==> config.mk <==
export PLATFORM = asap7
export DESIGN_NAME = prm_edge_mask_accum
export DESIGN_NICKNAME = d
export VERILOG_FILES = /design/src/rtl/prm_pkg.sv /design/src/rtl/prm_popcnt_chunk.sv /design/src/rtl/prm_edge_mask_accum.sv
export SDC_FILE = /design/constraint.sdc
export NUM_CORES = 2
export LEC_CHECK = 0
export ABC_AREA = 1
export BUFFER_PORTS_ARGS = -buffer_cell BUFx2_ASAP7_75t_R
export CORE_AREA = 1 1 35.5 35.7
export CORNER = BC
export DETAILED_ROUTE_END_ITERATION = 10
export DIE_AREA = 0 0 36.5 36.7
export GPL_TIMING_DRIVEN = 0
export SLEW_MARGIN = 20
export SYNTH_ARGS = -nofsm -noshare
export SYNTH_HDL_FRONTEND = slang
export SYNTH_SLANG_ARGS = --single-unit
==> constraint.sdc <==
# times in ps, capacitances in fF
create_clock -name clk -period 1590 [get_ports clk]
set_input_delay 238.5 -clock clk [delete_from_list [all_inputs] [get_ports clk]]
set_output_delay 238.5 -clock clk [all_outputs]
set_load 0.5 [all_outputs]
==> src/rtl/prm_pkg.sv <==
// Shared types and defaults for the PRM edge-mask accumulation pipeline.
package prm_pkg;

    localparam int unsigned PRM_NUM_EDGES = 512;
    localparam int unsigned PRM_CHUNK     = 32;

    typedef enum logic [1:0] {
        ST_ACCUM = 2'd0,
        ST_COUNT = 2'd1,
        ST_HOLD  = 2'd2
    } prm_state_e;

    // Width able to hold any blocked-edge count from 0 to n inclusive.
    function automatic int unsigned prm_bcnt_w(input int unsigned n);
        return $clog2(n + 1);
    endfunction

endpackage

==> src/rtl/prm_popcnt_chunk.sv <==
// Combinational population count of one CHUNK-bit slice of the accumulated mask.
module prm_popcnt_chunk #(
    parameter  int unsigned CHUNK = 32,
    localparam int unsigned CW    = $clog2(CHUNK + 1)
) (
    input  logic [CHUNK-1:0] i_bits,
    output logic [CW-1:0]    o_cnt
);

    always_comb begin
        o_cnt = '0;
        for (int i = 0; i < CHUNK; i++) begin
            o_cnt = o_cnt + CW'(i_bits[i]);
        end
    end

endmodule

==> src/rtl/prm_edge_mask_accum.sv <==
// OR-accumulates per-voxel edge masks over a frame, counts blocked edges one
// chunk per cycle, then hands the free-edge vector to the planner.
module prm_edge_mask_accum
    import prm_pkg::*;
#(
    parameter int unsigned NUM_EDGES = PRM_NUM_EDGES,
    parameter int unsigned CHUNK     = PRM_CHUNK,
    parameter int unsigned VCNT_W    = 16
) (
    input  logic                                clk,
    input  logic                                rst,
    input  logic                                in_valid,
    output logic                                in_ready,
    input  logic [NUM_EDGES-1:0]                in_mask,
    input  logic                                in_last,
    output logic                                out_valid,
    input  logic                                out_ready,
    output logic [NUM_EDGES-1:0]                out_free,
    output logic [prm_bcnt_w(NUM_EDGES)-1:0]    out_blocked_cnt,
    output logic [VCNT_W-1:0]                   out_voxel_cnt,
    output logic                                busy
);

    localparam int unsigned BCNT_W = prm_bcnt_w(NUM_EDGES);
    localparam int unsigned NCHUNK = NUM_EDGES / CHUNK;
    localparam int unsigned IDX_W  = (NCHUNK > 1) ? $clog2(NCHUNK) : 1;
    localparam int unsigned PC_W   = $clog2(CHUNK + 1);

    prm_state_e              r_state;
    logic [NUM_EDGES-1:0]    r_acc;
    logic [VCNT_W-1:0]       r_vcnt;
    logic [BCNT_W-1:0]       r_bcnt;
    logic [IDX_W-1:0]        r_idx;

    logic [NCHUNK-1:0][CHUNK-1:0] w_acc_chunks;
    logic [CHUNK-1:0]             w_chunk;
    logic [PC_W-1:0]              w_pc;

    // View the accumulator as an array of chunks so idx selects one directly.
    assign w_acc_chunks = r_acc;
    assign w_chunk      = w_acc_chunks[r_idx];

    prm_popcnt_chunk #(
        .CHUNK (CHUNK)
    ) u_popcnt (
        .i_bits (w_chunk),
        .o_cnt  (w_pc)
    );

    always_ff @(posedge clk or posedge rst) begin
        if (rst) begin
            r_state <= ST_ACCUM;
            r_acc   <= '0;
            r_vcnt  <= '0;
            r_bcnt  <= '0;
            r_idx   <= '0;
        end else begin
            case (r_state)
                ST_ACCUM: begin
                    if (in_valid) begin
                        r_acc <= r_acc | in_mask;
                        if (r_vcnt != '1) begin
                            r_vcnt <= r_vcnt + VCNT_W'(1);
                        end
                        if (in_last) begin
                            r_state <= ST_COUNT;
                            r_idx   <= '0;
                            r_bcnt  <= '0;
                        end
                    end
                end
                ST_COUNT: begin
                    r_bcnt <= r_bcnt + BCNT_W'(w_pc);
                    r_idx  <= r_idx + IDX_W'(1);
                    if (r_idx == IDX_W'(NCHUNK - 1)) begin
                        r_state <= ST_HOLD;
                    end
                end
                ST_HOLD: begin
                    if (out_ready) begin
                        r_state <= ST_ACCUM;
                        r_acc   <= '0;
                        r_vcnt  <= '0;
                        r_bcnt  <= '0;
                        r_idx   <= '0;
                    end
                end
                default: r_state <= ST_ACCUM;
            endcase
        end
    end

    // Handshake signals decode only the state register; no input-to-output paths.
    assign in_ready        = (r_state == ST_ACCUM);
    assign out_valid       = (r_state == ST_HOLD);
    assign busy            = (r_state != ST_ACCUM);
    assign out_free        = ~r_acc;
    assign out_blocked_cnt = r_bcnt;
    assign out_voxel_cnt   = r_vcnt;

endmodule

# Word-level counts from Yosys, hierarchy flattened
# Index checks and enable logic that the tools add are counted.
word_totals:
  elab_cells: 81
  regBits: 544
  output_inout_bits: 541
classes:
  eq_ne: 9
  bitwise_logic: 2
  n_addsub: 34
  order_cmp: 1
  muxes: 22
  n_reduce_logical: 8
ops:
  columns: ["op", "count"]
  rows:
  - ["$mux W512", 2]
  - ["$pmux W512 S2", 1]
  - ["$not A512 Y512", 1]
  - ["$or A512 B512 Y512", 1]
  - ["$add A6 B1 Y6", 30]
  - ["$bmux W32 S4", 1]
  - ["$mux W16", 3]
  - ["$mux W32", 1]
  - ["$pmux W16 S2", 1]
  - ["$mux W10", 3]
  - ["$pmux W10 S3", 1]
  - ["$add A16 B1 Y16 const B", 1]
  - ["$ne A16 B16 Y1 const B", 1]
  - ["$mux W4", 3]
  - ["$pmux W4 S3", 1]
  - ["$reduce_and A4 Y1", 3]
  - ["$add A10 B6 Y10", 1]
  - ["$mux W2", 4]
  - ["$ne A2 B1 Y1 const B", 3]
  - ["$pmux W2 S3", 1]
  - ["$lt A4 B5 Y1 const B", 1]
  - ["$add A4 B1 Y4 const B", 1]
  - ["$eq A4 B4 Y1 const B", 1]
  - ["$ne A2 B2 Y1 const B", 2]
  - ["7 further kinds", 8]

# Depth between registers and ports, before layout
logic_depth:
  ltp_word: 35
  mapped_depth: 36
  mapped_depth_nobuf: 34

# By module
# A second synthesis with hierarchy kept.
unflattened:
  hier_cells: 2836
  area_unflattened_um2: 426.144
modules_own_cells:
  columns: ["mod", "cells_per_inst", "seq_area_each_um2", "instances", "area_each_um2"]
  rows:
  - ["prm_edge_mask_accum", 2743, 206.220, 1, 415.865]
  - ["prm_popcnt_chunk", 93, 0.000, 1, 10.279]

# Worst setup path before layout
# Ideal clock, no wire load.
synth_timing:
  path_type: "reg-to-reg"
  startpoint: "register r_idx[0]"
  endpoint: "register r_bcnt[8], in the netlist out_blocked_cnt[8]"
  setup_slack_ps: 817.9
  n_path_buf: 3
  synth_period_minus_slack_ps: 772.1
  required_ps: 1574.3
  arrival_time_ps: 756.4
  path_stages_with_launch: 33
  cell_sequence: "DFFASRHQNx1 > INVx2 > NOR2x1 > INVx2 > BUFx2 > BUFx2 > BUFx2 > OA211x2 > AOI211x1 > FAx1 > XOR2x2 > FAx1 > INVx1 > FAx1 > INVx1 > FAx1 > INVx1 > FAx1 > INVx1 > FAx1 > INVx1 > FAx1 > INVx1 > FAx1 > INVx1 > FAx1 > FAx1 > FAx1 > INVx1 > NAND3x1 > NAND2x1 > XOR2x2 > OAI21x1"
synth_between:
  elab_chain_cells: 35
synth_rtl:
  columns: ["item", "line", "rtl"]
  rows:
  - ["start: declaration", "prm_edge_mask_accum.sv:33", "logic [IDX_W-1:0] r_idx;"]
  - ["start signal: assignment", "prm_edge_mask_accum.sv:74", "r_idx <= r_idx + IDX_W'(1);"]
  - ["$bmux W32 S4 *", "prm_edge_mask_accum.sv:41", "assign w_chunk = w_acc_chunks[r_idx];"]
  - ["$mux W32 (not written as such) *", "prm_edge_mask_accum.sv:41", null]
  - ["$add A1 B1 Y2", "prm_popcnt_chunk.sv:13", "o_cnt = o_cnt + CW'(i_bits[i]);"]
  - ["$add A6 B1 Y6 (29 in series)", "prm_popcnt_chunk.sv:13", null]
  - ["$add A6 B1 Y6 *", "prm_popcnt_chunk.sv:13", null]
  - ["$add A10 B6 Y10 *", "prm_edge_mask_accum.sv:73", "r_bcnt <= r_bcnt + BCNT_W'(w_pc);"]
  - ["$pmux W10 S3 *", "prm_edge_mask_accum.sv:58", "case (r_state)"]
  - ["end signal: assignment", "prm_edge_mask_accum.sv:73", null]
  - ["end: declaration", "prm_edge_mask_accum.sv:32", "logic [BCNT_W-1:0] r_bcnt;"]
# Mark *: on every way between the ends. The rest lies on a longest branch, timed or not. The select of a mux whose other input is x is not followed.
# A chain may end at the register's enable or synchronous reset.

# Worst setup path after layout
# Same ends and word-level chain as after synthesis.

==> run_results.csv <==
group,metric,value,unit
drt,vias,37600,
floorplanning,fp.coreArea,0.00119,mm²
floorplanning,rows,128,
timing,relSlewSlack,0.601,
clock_tree,cts_tree,"done",
worst_setup_path,critPathSlowestCell,"DFFASRHQNx1",
worst_setup_path,setup.worst_path.start,"r_idx[0]",
floorplanning,die_h,36.7,µm
drt,first_pass_iters,5,
drt,detail_route.drc_violations,0,
clock_tree,cts_hold_buf,0,
floorplanning,ios,1058,
clock_tree,clk_latency,91,ps
run,maxCapViolCount,0,
timing,setup_viol_count_final,0,
timing,max_freq,1100,MHz
clock_tree,cts_setup_buffers,0,
clock_tree,htreeDepth,1,
worst_setup_path,cp.depth,32,
clock_tree,cts-resized-gates,0,
worst_setup_path,slowest_delay,62,ps
layout,syn_to_final_growth,30.7,%
clock_tree,root_buffer,"BUFx8",
global_route,grt_use_total,0.166,
clock_tree,cts_buffer_depth,3,
yosys,synth_area,414,µm²
worst_setup_path,r2r_slack,681,ps
drt,wl_per_cell,4.13,µm
layout,drive_gt1_frac,0.387,
worst_setup_path,regToRegStartpoint,"r_idx[0]",
drt,dr_wl_m4,2.95,mm
timing,fin_crit,909,ps
worst_setup_path,path_buf_inv,13,
global_route,grt_pass1_vias,31400,
floorplanning,start_util,0.347,
timing,tightest_slew,128,ps
floorplanning,die_w,36.5,µm
layout,final_cell_mix,"BUFx2 (1253), DFFASRHQNx1 (544), TIEHIx1 (544), NAND2x1 (515), AOI21x1 (476)",
timing,finalCritPeriodShare,0.571,
timing,fin_ws,681,ps
yosys,synthCells,2694,
yosys,ys_ff_latch,544,
yosys,synth_area_per_cell,0.154,µm²
worst_setup_path,critical-path-top-delay-family,"adder cells",
clock_tree,cts.clk_slew.worst_paths,16,ps
worst_setup_path,r2r-end,"out_blocked_cnt[8]",
clock_tree,cts.sinks,544,
floorplanning,dieArea,0.00134,mm²
timing,hold_violations,0,
worst_setup_path,rr_worst_depth,32,
global_route,grt_overflow,0,
yosys,synth_seq_area_share,0.499,
min_path,hold_path.class,"reg2reg",
place,place_ws,699,ps
place,gp_congestion,0.635,
drt,drt_iter0_markers,957,
layout,final_common_cell,"BUFx2",
drt,vias_per_cell,8.02,
run_status,status,"finished, final reports clean",
place,numPortBuffers,1057,
drt,m2_length,6.47,mm
drt,ant_nets,0,
worst_setup_path,crit_type,"reg2reg",
worst_setup_path,path_max_fanout,10,
timing,slew_viol_final,0,
worst_setup_path,worstPathRequired,1654,ps
drt,m3_length,8.99,mm
worst_setup_path,endpoint_kind,"flip-flop",
worst_setup_path,start_kind,"flip-flop",
yosys,yosysWarnings,1,
worst_setup_path,worstSetupEndpoint,"out_blocked_cnt[8]",
worst_setup_path,path_common_cell,"FAx1",
timing,tns,0,ps
drt,wirelength,19.4,mm
timing,clock-skew-final,17.8,ps
timing,rsz0062_at_grt,"no",
layout,post-route-util,0.454,
global_route,grt_max_degree,49,
place,place_hpwl,16.1,mm
global_route,grt_pass1_wl,25.3,mm
layout,n_antenna_cell,0,
worst_setup_path,crit_arrival,973,ps
yosys,yosysUniqueCellTypes,37,
layout,final_net_count,4884,
clock_tree,numCtsBuffers,30,
timing,hold_slack,38.3,ps
[worst min path at each step]
stage / cells after the start / startpoint / end / slack (ps)
floorplan: 1 / out_blocked_cnt[1] / out_blocked_cnt[1] / 36
detailed placement: 1 / out_blocked_cnt[1] / out_blocked_cnt[1] / 38
CTS: 1 / out_blocked_cnt[1] / out_blocked_cnt[1] / 38
global placement: 1 / out_blocked_cnt[3] / out_blocked_cnt[3] / 37
finish: 1 / out_blocked_cnt[3] / out_blocked_cnt[3] / 38
global route: 1 / out_blocked_cnt[3] / out_blocked_cnt[3] / 40
[through the flow]
step,cell area [µm²],instances
6_report,541,4683
5_1_grt,541,4683
4_1_cts,541,4683
3_5_place_dp,528,4628
3_3_place_gp,524,4615
2_1_floorplan,437,3237
[kinds of logic after synthesis]
logic type	after synthesis	share of synthesized area
compound gates	1131	0.295
simple gates	629	0.135
flops	544	0.499
buf+inv	346	0.0522
fa+ha+maj	30	0.0145
xor+xnor	13	0.00504
other cells	1	0.000106
[synthesized netlist by cell type]
library cell	instances	area share
TIEHIx1	1	0.00011
AND4x1	1	0.00025
AO32x1	5	0.0014
NAND2x1	515	0.11
AOI21x1	476	0.13
NOR2x1	23	0.0049
OR2x2	3	0.00063
AND3x4	3	0.0015
INVx1	134	0.014
NOR2x2	2	0.00070
AND2x4	1	0.00035
BUFx3	12	0.0025
OR3x1	1	0.00021
OAI22x1	7	0.0025
MAJx2	2	0.00063
AOI211x1	24	0.010
AND5x1	1	0.00028
BUFx6f	2	0.00070
AND3x1	18	0.0038
DFFASRHQNx1	544	0.50
BUFx2	192	0.034
AO221x1	6	0.0021
OA21x2	175	0.043
AND2x2	55	0.012
AOI22x1	1	0.00035
AOI221x1	2	0.00099
XOR2x2	12	0.0047
INVx3	2	0.00035
FAx1	28	0.014
NAND3x1	4	0.0016
INVx2	4	0.00056
OA22x2	2	0.00070
XNOR2x2	1	0.00039
AO21x1	329	0.070
OR4x1	2	0.00049
OAI21x1	12	0.0034
OA211x2	92	0.026
[layout make-up]
type,instances,area [µm²]
Tap cell,321,9.36
Sequential cell,544,206
Clock buffer,45,11.8
Clock inverter,10,0.846
Inverter,140,6.27
Timing Repair Buffer,1070,81.2
Fill cell,6484,650
Multi-Input combinational cell,1803,186
Tie cell,544,23.8
Buffer,206,15.3
[per-layer routing]
metal / part of all wire / up-vias / track usage
M1: - / 11800 / -
M2: 0.33 / 21500 / 0.361
M3: 0.46 / 3623 / 0.327
M4: 0.15 / 692 / 0.0843
M5: 0.048 / 8 / 0.0454
M6: 0 / 2 / 0
M7: 0.00021 / - / 0
[flip-flops by register name, summed over array words and instances (netlist names)]
signal,count
r_state,2
r_idx,4
r_acc,512
out_voxel_cnt,16
out_blocked_cnt,10
Power is left out: the tool's default activity adds up to more than one toggle a clock period on the data nets, which glitch-free logic cannot reach.
